==> src/rtl/router_register.sv <==
// Data-path register stage of the 1x3 router: header latch, byte forwarding,
// single-byte park while the FIFO is full, running XOR parity and check.
module router_register (
    input  logic       clk,
    input  logic       rst,
    input  logic       pkt_valid,
    input  logic       fifo_full,
    input  logic       rst_int_reg,
    input  logic       detect_add,
    input  logic       ld_state,
    input  logic       laf_state,
    input  logic       full_state,
    input  logic       lfd_state,
    input  logic [7:0] data_in,
    output logic       parity_done,
    output logic       low_pkt_valid,
    output logic       error,
    output logic [7:0] dout
);

    localparam int unsigned DATA_W = 8;
    localparam logic [1:0]  ADDR_INVALID = 2'b11;

    logic [DATA_W-1:0] r_hdr_byte;
    logic [DATA_W-1:0] r_full_byte;
    logic [DATA_W-1:0] r_int_parity;
    logic [DATA_W-1:0] r_pkt_parity;
    logic [DATA_W-1:0] r_dout;
    logic              r_parity_done;
    logic              r_low_pkt_valid;
    logic              r_error;

    logic w_hdr_load;
    logic w_parity_set;

    // Header is captured only for a valid destination address.
    assign w_hdr_load   = detect_add && pkt_valid && (data_in[1:0] != ADDR_INVALID);

    // Parity byte arrives either directly in load or from the parked slot after full.
    assign w_parity_set = !r_parity_done &&
                          ((ld_state && !fifo_full && !pkt_valid) ||
                           (laf_state && r_low_pkt_valid));

    // Header byte latch.
    always_ff @(posedge clk) begin
        if (!rst) begin
            r_hdr_byte <= '0;
        end else if (w_hdr_load) begin
            r_hdr_byte <= data_in;
        end
    end

    // Output byte select; a byte arriving while the FIFO is full is parked.
    always_ff @(posedge clk) begin
        if (!rst) begin
            r_dout      <= '0;
            r_full_byte <= '0;
        end else if (lfd_state) begin
            r_dout <= r_hdr_byte;
        end else if (ld_state && !fifo_full) begin
            r_dout <= data_in;
        end else if (ld_state && fifo_full) begin
            r_full_byte <= data_in;
        end else if (laf_state) begin
            r_dout <= r_full_byte;
        end
    end

    // Running parity over header and payload; the parity byte itself is excluded.
    always_ff @(posedge clk) begin
        if (!rst) begin
            r_int_parity <= '0;
        end else if (detect_add) begin
            r_int_parity <= '0;
        end else if (lfd_state) begin
            r_int_parity <= r_int_parity ^ r_hdr_byte;
        end else if (ld_state && pkt_valid && !full_state) begin
            r_int_parity <= r_int_parity ^ data_in;
        end
    end

    // Received parity capture, latched once per packet.
    always_ff @(posedge clk) begin
        if (!rst) begin
            r_parity_done <= 1'b0;
            r_pkt_parity  <= '0;
        end else if (detect_add) begin
            r_parity_done <= 1'b0;
        end else if (w_parity_set) begin
            r_parity_done <= 1'b1;
            r_pkt_parity  <= data_in;
        end
    end

    // End-of-payload flag; the FSM clear wins over a concurrent set.
    always_ff @(posedge clk) begin
        if (!rst) begin
            r_low_pkt_valid <= 1'b0;
        end else if (rst_int_reg) begin
            r_low_pkt_valid <= 1'b0;
        end else if (ld_state && !pkt_valid) begin
            r_low_pkt_valid <= 1'b1;
        end
    end

    // Parity compare, refreshed each cycle once the received parity is held.
    always_ff @(posedge clk) begin
        if (!rst) begin
            r_error <= 1'b0;
        end else if (detect_add) begin
            r_error <= 1'b0;
        end else if (r_parity_done) begin
            r_error <= (r_int_parity != r_pkt_parity);
        end
    end

    assign dout          = r_dout;
    assign parity_done   = r_parity_done;
    assign low_pkt_valid = r_low_pkt_valid;
    assign error         = r_error;

endmodule

==> config.mk <==
export PLATFORM = asap7
export DESIGN_NAME = router_register
export DESIGN_NICKNAME = d
export VERILOG_FILES = /design/src/rtl/router_register.sv
export SDC_FILE = /design/constraint.sdc
export NUM_CORES = 1
export LEC_CHECK = 0
export ABC_AREA = 1
export BUFFER_PORTS_ARGS = -buffer_cell BUFx2_ASAP7_75t_R
export CORE_MARGIN = 1
export CORE_UTILIZATION = 35
export CORNER = BC
export DETAILED_ROUTE_END_ITERATION = 10
export RECOVER_POWER = 25
export SYNTH_ARGS = -nofsm -noshare
export SYNTH_HDL_FRONTEND = slang
export SYNTH_SLANG_ARGS = --single-unit
==> constraint.sdc <==
# times in ps, capacitances in fF
create_clock -name clk -period 130 [get_ports clk]
set_input_delay 6.5 -clock clk [delete_from_list [all_inputs] [get_ports clk]]
set_output_delay 6.5 -clock clk [all_outputs]
set_load 10 [all_outputs]
==> results.json, run 1 <==
{
  "root_buffer": "BUFx2",
  "ctsHtreeMaxLevel": 2,
  "cts_tree": "done",
  "critPathMaxFanout": 8,
  "synth_cell_types": 25,
  "vias": 2390,
  "hp-class": "input pin to flop",
  "die_area_sq_um": 144,
  "synth_area_per_cell_sq_um": 0.128,
  "yosys.area_share.adder_pct": 0,
  "ant_nets": 0,
  "powerDensity_mw_per_mm2": 27800,
  "setup_slack_ps": -4.44,
  "tns_ps": -29.7,
  "status": "finished with violations",
  "syn_area_sq_um": 34.9,
  "final_cell_mix": "BUFx2, NOR2x1, DFFHQNx1",
  "end_kind": "flop",
  "synth-seq-cells": 43,
  "hold_ws_ps": 3.14,
  "synth_simple_gate_area_share_pct": 23.8,
  "cp-start-kind": "flop",
  "wire_per_inst_um": 1.43,
  "worstMarginPinSlew_ps": 58.0,
  "r2r-start": "low_pkt_valid",
  "coreArea_sq_um": 96.6,
  "leakagePower_nw": 28.4,
  "grt_pass1_wl_um": 1080,
  "hpwlAfterDp_um": 482,
  "fmax_ghz": 7.44,
  "clk_latency_ps": 41,
  "r2r_slack_ps": -4,
  "synth_cells": 273,
  "finClkSkew_ps": 3.38,
  "totalWireLength_um": 610,
  "hold_viol": 0,
  "initial_core_util_pct": 36.1,
  "numCtsBuffers": 5,
  "finalCritPeriodShare_pct": 103,
  "cts.sinks": 43,
  "syn_to_final_growth_pct": 28.8,
  "fin_area_sq_um": 44.9,
  "maxSlewViolCount": 0,
  "maxSlewHeadroom_pct": 81.9,
  "yosysSeqAreaShare_pct": 36.0,
  "synthesis.nets": 291,
  "diodes": 0,
  "gp_congestion": 0.512,
  "clockBufferDepth": 2,
  "yosys_warnings": 1,
  "die_w_um": 12.0,
  "io-pin-count": 29,
  "crit_type": "flop to flop",
  "critical_path.startpoint": "low_pkt_valid",
  "drtPass1Iterations": 3,
  "rr_endpoint": "r_pkt_parity[2]",
  "die_h_um": 12.0,
  "layout.nets": 372,
  "cp.required_ps": 162,
  "synth_comb_area_leader": "compound AO/OA/AOI/OAI gates",
  "vdd_drop_max_uv": 8700,
  "grt_pass1_vias": 2448,
  "finalSetupViolCount": 10,
  "post-route-drc-count": 0,
  "grt_start_max_net_pins": 17,
  "critical_path_arrival_ps": 167,
  "num_rows": 36,
  "reg2reg_depth": 6,
  "min_period_ps": 134,
  "maxCapViolCount": 0,
  "p_total_mw": 1.25,
  "grtUsageTotal_pct": 5.61,
  "initialDrtViolationCount": 19,
  "synth_xor_area_share_pct": 3.68,
  "routed_via_density": 5.60,
  "clkTransAtPathRegs_ps": 31,
  "port_buffers": 28,
  "endpoint": "r_pkt_parity[2]",
  "layout-drive-gt1-share_pct": 37.5,
  "synth_compound_area_share_pct": 27.7,
  "place_area_sq_um": 41.0,
  "grt.overflow.total": 0,
  "final_common_cell": "BUFx2",
  "violations": "setup timing",
  "rsz0062_at_grt": "true"
}
==> flip-flops by register name, summed over array words and instances, names as in the netlist <==
signal / flops
dout: 8
error: 1
low_pkt_valid: 1
parity_done: 1
r_full_byte: 8
r_hdr_byte: 8
r_int_parity: 8
r_pkt_parity: 8
==> metrics by stage <==
step,std cells,setup WS (ps),utilization [%]
after global routing,427,-9.73,46.5
after global placement,390,-4.07,42.4
after floorplan,273,-27.8,-
final,427,-4.44,46.5
after detailed placement,390,-6.82,42.4
after CTS,422,-5.25,46.1
==> layout make-up <==
cell class                      instances  area, sq um
Inverter                               41         1.94
Timing Repair Buffer                   86         7.93
Fill cell                             553         51.7
Sequential cell                        43         12.5
Clock buffer                            8         1.11
Tap cell                               72         2.10
Multi-Input combinational cell        177         19.3
==> cell families (layout without fill, tap and decap cells) <==
kind of cell	after synthesis	in the layout
xor gates and xnor gates	8	8
DFF	43	43
AOI/OAI and AO/OA	85	85
buffers and inverters	53	135
and+or+nand+nor	84	84
==> metal layers <==
layer / global-route usage, % / routed length (um) / up-vias
M7: 0 / 0 / -
M6: 0 / 0 / 0
M5: 1.63 / 18 / 0
M4: 1.87 / 27 / 21
M3: 11.0 / 296 / 62
M2: 12.8 / 267 / 1274
M1: - / - / 1033
==> power by group <==
| group | internal, mW | leakage, nW | switching [mW] |
|---|---|---|---|
| clock | 0.217 | 0.946 | 0.176 |
| combinational | 0.132 | 20.4 | 0.180 |
| sequential | 0.530 | 7.02 | 0.0155 |
| total | 0.879 | 28.4 | 0.372 |
==> worst max-delay path, stage by stage (launching register included) <==
cell      delay [ps]
DFFHQNx1          48
INVx3             10
NAND2x2            8
OAI21x1           13
BUFx6f            18
AO21x1            18
AOI21x1            9
==> how the worst min path moves through the flow <==
| stage | start | to | slack (ps) | cells after the start |
|---|---|---|---|---|
| 5_1_grt | data_in[4] | r_hdr_byte[4] | 3 | 4 |
| 2_1_floorplan | data_in[0] | r_full_byte[0] | 10 | 2 |
| 3_3_place_gp | rst_int_reg | low_pkt_valid | 24 | 3 |
| 4_1_cts | detect_add | r_int_parity[3] | 3 | 4 |
| 6_report | detect_add | r_int_parity[5] | 3 | 4 |
| 3_5_place_dp | rst_int_reg | low_pkt_valid | 24 | 3 |
==> timing repair <==
| item | 4_1_cts | 5_1_grt |
|---|---|---|
| setup buffers | 3 | 5 |
| resized for setup | 11 | 4 |
| endpoints found under the setup margin | 10 | 15 |
| endpoints found under the hold margin | 33 | 0 |
| hold buffers | 21 | 0 |
| pin swaps | 4 | 4 |
==> Yosys cell counts <==
| master | instances | area [sq um] |
|---|---|---|
| AND2x2 | 9 | 0.787 |
| AND3x1 | 2 | 0.175 |
| AND3x2 | 1 | 0.102 |
| AO21x1 | 16 | 1.40 |
| AOI211x1 | 2 | 0.350 |
| AOI21x1 | 31 | 3.62 |
| AOI22x1 | 8 | 1.17 |
| BUFx2 | 4 | 0.292 |
| BUFx3 | 3 | 0.262 |
| BUFx4f | 2 | 0.233 |
| BUFx5 | 1 | 0.117 |
| BUFx6f | 2 | 0.292 |
| DFFHQNx1 | 43 | 12.5 |
| INVx1 | 37 | 1.62 |
| INVx2 | 2 | 0.117 |
| INVx3 | 1 | 0.0729 |
| INVx4 | 1 | 0.0875 |
| NAND2x1 | 11 | 0.962 |
| NAND2x2 | 5 | 0.729 |
| NAND3x1 | 8 | 1.28 |
| NOR2x1 | 47 | 4.11 |
| NOR2x2 | 1 | 0.146 |
| OA21x2 | 9 | 0.919 |
| OAI21x1 | 19 | 2.22 |
| XOR2x2 | 8 | 1.28 |
(Power assumes the default switching activity.)
==> run 2: changes to the inputs <==
REMOVE_ABC_BUFFERS = 1   (was default)
SLEW_MARGIN = 0   (was default)
==> run 2 against run 1 <==
Net effect:
- the run still ends with setup timing unresolved
- wire length is 0.82% lower
- setup slack better by 2.1 ps
- clock-buffer cell count stayed put
- clock skew is 0.27 ps higher
- global-route usage is 0.11 points lower
- first-iteration DRC count grew to 3.6 times the previous value
- non-clock buffer count is 4 lower
- sequential share of layout area is 0.66 points higher
- power is 0.95% lower
- critical path type unchanged
- largest cell class unchanged
- largest power group unchanged
==> results.json, run 2 (same netlist as run 1, synthesis figures left out) <==
{
  "status": "finished with violations",
  "violations": "setup timing",
  "ant_nets": 0,
  "grt_start_max_net_pins": 17,
  "wire_per_inst_um": 1.43,
  "ctsHtreeMaxLevel": 2,
  "critical_path_arrival_ps": 163,
  "leakagePower_nw": 26.9,
  "worstMarginPinSlew_ps": 58.1,
  "rr_endpoint": "r_pkt_parity[2]",
  "sequentialPowerShare_pct": 44.0,
  "setup_slack_ps": -2.38,
  "rsz0062_at_grt": "true",
  "finalCritPeriodShare_pct": 102,
  "place_area_sq_um": 40.4,
  "root_buffer": "BUFx2",
  "gp_congestion": 0.523,
  "critical_path.startpoint": "low_pkt_valid",
  "die_h_um": 12.0,
  "hp-class": "input pin to flop",
  "final_common_cell": "BUFx2",
  "numCtsBuffers": 5,
  "initial_core_util_pct": 36.1,
  "min_from": "detect_add",
  "drtPass1Iterations": 2,
  "hold_viol": 0,
  "vias": 2403,
  "end_kind": "flop",
  "maxSlewViolCount": 0,
  "die_area_sq_um": 144,
  "layout.nets": 368,
  "io-pin-count": 29,
  "tns_ps": -11.2,
  "grtUsageTotal_pct": 5.50,
  "place_inst": 386,
  "final_cell_count_no_fill": 423,
  "vdd_drop_max_uv": 11500,
  "cp-start-kind": "flop",
  "finClkSkew_ps": 3.65,
  "combPwrFrac_pct": 24.6,
  "die_w_um": 12.0,
  "clkTransAtPathRegs_ps": 30,
  "hold_depth": 4,
  "finalSetupViolCount": 6,
  "internal-power_mw": 0.872,
  "reg2reg_depth": 6,
  "layout-drive-gt1-share_pct": 36.2,
  "power.switching_mw": 0.367,
  "holdPathEnd": "r_int_parity[3]",
  "grt.overflow.total": 0,
  "fmax_ghz": 7.55,
  "coreArea_sq_um": 96.6,
  "num_rows": 36,
  "clockBufferDepth": 2,
  "utilization_pct": 45.4,
  "critPathMaxFanout": 11,
  "fin_area_sq_um": 43.9,
  "diodes": 0,
  "totalWireLength_um": 605,
  "cts_tree": "done",
  "powerDensity_mw_per_mm2": 28200,
  "r2r_slack_ps": -2,
  "syn_to_final_growth_pct": 25.8,
  "cts.sinks": 43,
  "cp.required_ps": 160,
  "grt_pass1_wl_um": 1060,
  "maxCapViolCount": 0,
  "maxSlewHeadroom_pct": 81.8,
  "r2r-start": "low_pkt_valid",
  "hpwlAfterDp_um": 475,
  "switching_share_pct": 29.6,
  "min_period_ps": 132,
  "crit_type": "flop to flop",
  "clk_latency_ps": 41,
  "preCtsSetupSlack_ps": -2.92,
  "p_clk_share_pct": 31.5,
  "post-route-drc-count": 0,
  "grt_pass1_vias": 2403,
  "initialDrtViolationCount": 68,
  "final_cell_mix": "BUFx2, NOR2x1, DFFHQNx1",
  "routed_via_density": 5.68,
  "port_buffers": 28
}
[run 2: changes by cell type in the layout (fill, tap and decap cells not counted)]
| cell | delta |
|---|---|
| INVx2 | +1 |
| NAND2x1 | +1 |
| INVx1 | +1 |
| BUFx3 | +2 |
| BUFx12f | -2 |
| INVx3 | -2 |
| NAND2x2 | -1 |
| BUFx6f | -4 |
[run 2: stage by stage]
stage          hold WS [ps]  power, mW
2_1_floorplan          6.50      0.771
3_3_place_gp           23.6      0.846
3_5_place_dp           23.6      0.847
4_1_cts                3.43       1.24
5_1_grt                2.43       1.27
6_report               2.50       1.24
[run 2: cell type report]
cell class / count / area [sq um]
Clock buffer: 8 / 1.11
Inverter: 41 / 1.90
Timing Repair Buffer: 82 / 7.00
Tap cell: 72 / 2.10
Sequential cell: 43 / 12.5
Multi-Input combinational cell: 177 / 19.2
Fill cell: 529 / 52.7
[run 2: worst max path at each step]
stage / endpoint / depth (start not counted)
6_report: r_pkt_parity[2] / 6
5_1_grt: r_pkt_parity[4] / 6
4_1_cts: r_pkt_parity[6] / 6
3_5_place_dp: r_pkt_parity[5] / 6
3_3_place_gp: r_pkt_parity[5] / 6
2_1_floorplan: r_pkt_parity[0] / 5
[run 2: power groups by stage]
stage | Clock [mW] | Combinational [mW] | Sequential (mW)
global route | 0.409 | 0.319 | 0.547
finish | 0.390 | 0.304 | 0.545
detailed placement | 0 | 0.283 | 0.565
CTS | 0.396 | 0.301 | 0.545
floorplan | 0 | 0.207 | 0.564
global placement | 0 | 0.281 | 0.565
[run 2: routing by layer]
| metal | vias to the layer above | track usage [%] | wire length [um] |
|---|---|---|---|
| M3 | 63 | 11.2 | 303 |
| M6 | 0 | 0 | 0 |
| M4 | 26 | 1.52 | 24 |
| M5 | 0 | 1.88 | 21 |
| M2 | 1289 | 12.2 | 256 |
| M1 | 1025 | - | - |
| M7 | - | 0 | 0 |
[run 2: critical path, cell delays in order (launching register included)]
cell,delay (ps)
DFFHQNx1,43
INVx1,10
NAND2x1,11
OAI21x1,12
BUFx6f,19
AO21x1,17
AOI21x1,9
[run 2: what timing repair did]
action                                 CTS  global route
endpoints found under the hold margin   33             0
gates resized for setup                  3             6
setup buffers                            3             5
hold buffers                            22             0
pin swaps                                6             1
setup endpoints to repair               10            17
==> run 3: changes to the inputs <==
==> constraint.sdc (replaced) <==
# times in ps, capacitances in fF
create_clock -name clk -period 130 [get_ports clk]
set_input_delay 26 -clock clk [delete_from_list [all_inputs] [get_ports clk]]
set_output_delay 26 -clock clk [all_outputs]
set_load 10 [all_outputs]
==> run 3 against run 2 <==
Net effect:
- core utilization grew 1.3 points
- hold slack lost 1.5 ps
- sequential cell count is the same
- first-iteration DRC count shrank 65%
- cell count grew 1.2%
- clock power shrank 32%
- largest cell class unchanged
- wire length grew 1.3%
- cell area grew 2.9%
- the run still ends with setup timing unresolved
- die area is the same
==> results.json, run 3 (same netlist as run 1, synthesis figures left out) <==
{
  "min_period_ps": 142,
  "place_inst": 393,
  "vias": 2417,
  "post-route-drc-count": 0,
  "final_common_cell": "NOR2x1",
  "vdd_drop_max_uv": 7410,
  "rr_endpoint": "r_pkt_parity[6]",
  "wire_per_inst_um": 1.43,
  "status": "finished with violations",
  "critPathMaxStageDelay_ps": 45,
  "hold_viol": 0,
  "cp.required_ps": 104,
  "powerDensity_mw_per_mm2": 25400,
  "reg2reg_depth": 6,
  "r2r_slack_ps": -10,
  "crit_path_cell_trace": "INVx2, BUFx6f",
  "io-pin-count": 29,
  "cts_tree": "done",
  "critical_path_arrival_ps": 116,
  "hp-class": "input pin to flop",
  "cpMaxStageDelayCell": "DFFHQNx1",
  "diodes": 0,
  "grt_pass1_vias": 2449,
  "gp_congestion": 0.546,
  "cp-start-kind": "flop",
  "leakagePower_nw": 28.7,
  "num_rows": 36,
  "ant_nets": 0,
  "maxSlewHeadroom_pct": 82.2,
  "cts.sinks": 43,
  "grt_start_max_net_pins": 17,
  "utilization_pct": 46.7,
  "critPathMaxFanout": 2,
  "place_area_sq_um": 41.1,
  "numCtsBuffers": 5,
  "end_kind": "primary output",
  "grt_util_m3_pct": 11.0,
  "finalSetupViolCount": 20,
  "cp_num_cells": 2,
  "internal-power_mw": 0.752,
  "fin_area_sq_um": 45.1,
  "worstMarginPinSlew_ps": 56.9,
  "die_h_um": 12.0,
  "crit_type": "flop to primary output",
  "busiest_layer": "M2",
  "power.switching_mw": 0.393,
  "setup_slack_ps": -12.2,
  "final_cell_mix": "NOR2x1, BUFx3, DFFHQNx1",
  "combPwrFrac_pct": 29.2,
  "rsz0062_at_grt": "true",
  "fmax_ghz": 7.03,
  "grt_util_m2_pct": 12.0,
  "port_buffers": 28,
  "hpwlAfterDp_um": 487,
  "p_total_mw": 1.15,
  "ctsHtreeMaxLevel": 2,
  "r2r-start": "low_pkt_valid",
  "die_area_sq_um": 144,
  "initial_core_util_pct": 36.1,
  "die_w_um": 12.0,
  "layout-drive-gt1-share_pct": 39.9,
  "layout.nets": 373,
  "wl_m2_um": 257,
  "clkTransAtPathRegs_ps": 33,
  "grtUsagem4_pct": 1.68,
  "m4WireLength_um": 30,
  "grt_pass1_wl_um": 1050,
  "grtUsageTotal_pct": 5.44,
  "grt.overflow.total": 0,
  "violations": "setup timing",
  "finalCritPeriodShare_pct": 109,
  "crit_buf_inv": 2,
  "drtPass1Iterations": 3,
  "root_buffer": "BUFx2",
  "initialDrtViolationCount": 24,
  "routed_via_density": 5.65,
  "maxCapViolCount": 0,
  "final_cell_count_no_fill": 428,
  "clockBufferDepth": 2,
  "syn_to_final_growth_pct": 29.4,
  "cpLargestDelayFamily": "flip-flops",
  "maxSlewViolCount": 0,
  "finClkSkew_ps": 3.60,
  "sequentialPowerShare_pct": 47.8,
  "wl_m3_um": 305,
  "critical_path.startpoint": "low_pkt_valid",
  "clk_latency_ps": 43,
  "coreArea_sq_um": 96.6,
  "p_clk_share_pct": 23.0,
  "hold_ws_ps": 1.03,
  "switching_share_pct": 34.3,
  "endpoint": "low_pkt_valid",
  "totalWireLength_um": 613
}
==> run 3: cell types whose count changed in the layout (fill, tap and decap cells not counted), sizes merged <==
cell / previous run / this run
INV: 41 / 44
BUF: 90 / 92
==> run 3: tightest hold or removal path, delay by kind of cell <==
family,cells,cell delay (ps)
buf+inv,1,14
compound gates,1,7
simple gates,1,9
==> run 3: cell type report <==
class                   count  area, sq um
multi-input cells         177         19.4
fillers                   530         51.4
clock buffers               5        0.365
inverters                  41         2.04
repair buffers             87         8.44
well taps                  72         2.10
clock inverters             3        0.292
flip-flops and latches     43         12.5
==> run 3: what timing repair did <==
action / 4_1_cts / 5_1_grt
resized for setup: 43 / 4
endpoints found under the hold margin: 7 / 0
hold buffers: 5 / 0
cloned: 0 / 1
setup endpoints to repair: 19 / 20
setup buffers: 14 / 8
pin swaps: 6 / 3
==> run 3: how the worst min path moves through the flow <==
stage / start / endpoint / slack, ps / cells after the start
after detailed placement: r_hdr_byte[7] / r_hdr_byte[7] / 42 / 1
after CTS: data_in[7] / r_hdr_byte[7] / 0.4 / 3
after floorplan: rst / low_pkt_valid / 26 / 1
after global routing: data_in[6] / r_full_byte[6] / 0.6 / 2
final: data_in[7] / r_hdr_byte[7] / 1 / 3
after global placement: r_hdr_byte[6] / r_hdr_byte[6] / 42 / 1
==> run 3: metal layers <==
metal / part of all wire, % / up-vias
M7: 0 / -
M2: 42 / 1284
M5: 3.3 / 0
M1: - / 1034
M4: 4.9 / 25
M3: 50 / 74
M6: 0 / 0
==> run 3: power by group through the flow <==
| stage | Sequential, mW | Combinational (mW) | Clock [mW] |
|---|---|---|---|
| global placement | 0.564 | 0.288 | 0 |
| finish | 0.547 | 0.334 | 0.264 |
| detailed placement | 0.564 | 0.289 | 0 |
| global route | 0.549 | 0.350 | 0.279 |
| floorplan | 0.564 | 0.207 | 0 |
| CTS | 0.548 | 0.323 | 0.270 |
==> run 3: stage by stage <==
step / setup TNS (ps) / worst slack [ps]
3_3_place_gp: -355 / -17.6
3_5_place_dp: -373 / -19.0
2_1_floorplan: -1313 / -55.4
5_1_grt: -222 / -15.8
6_report: -139 / -12.2
4_1_cts: -146 / -13.3
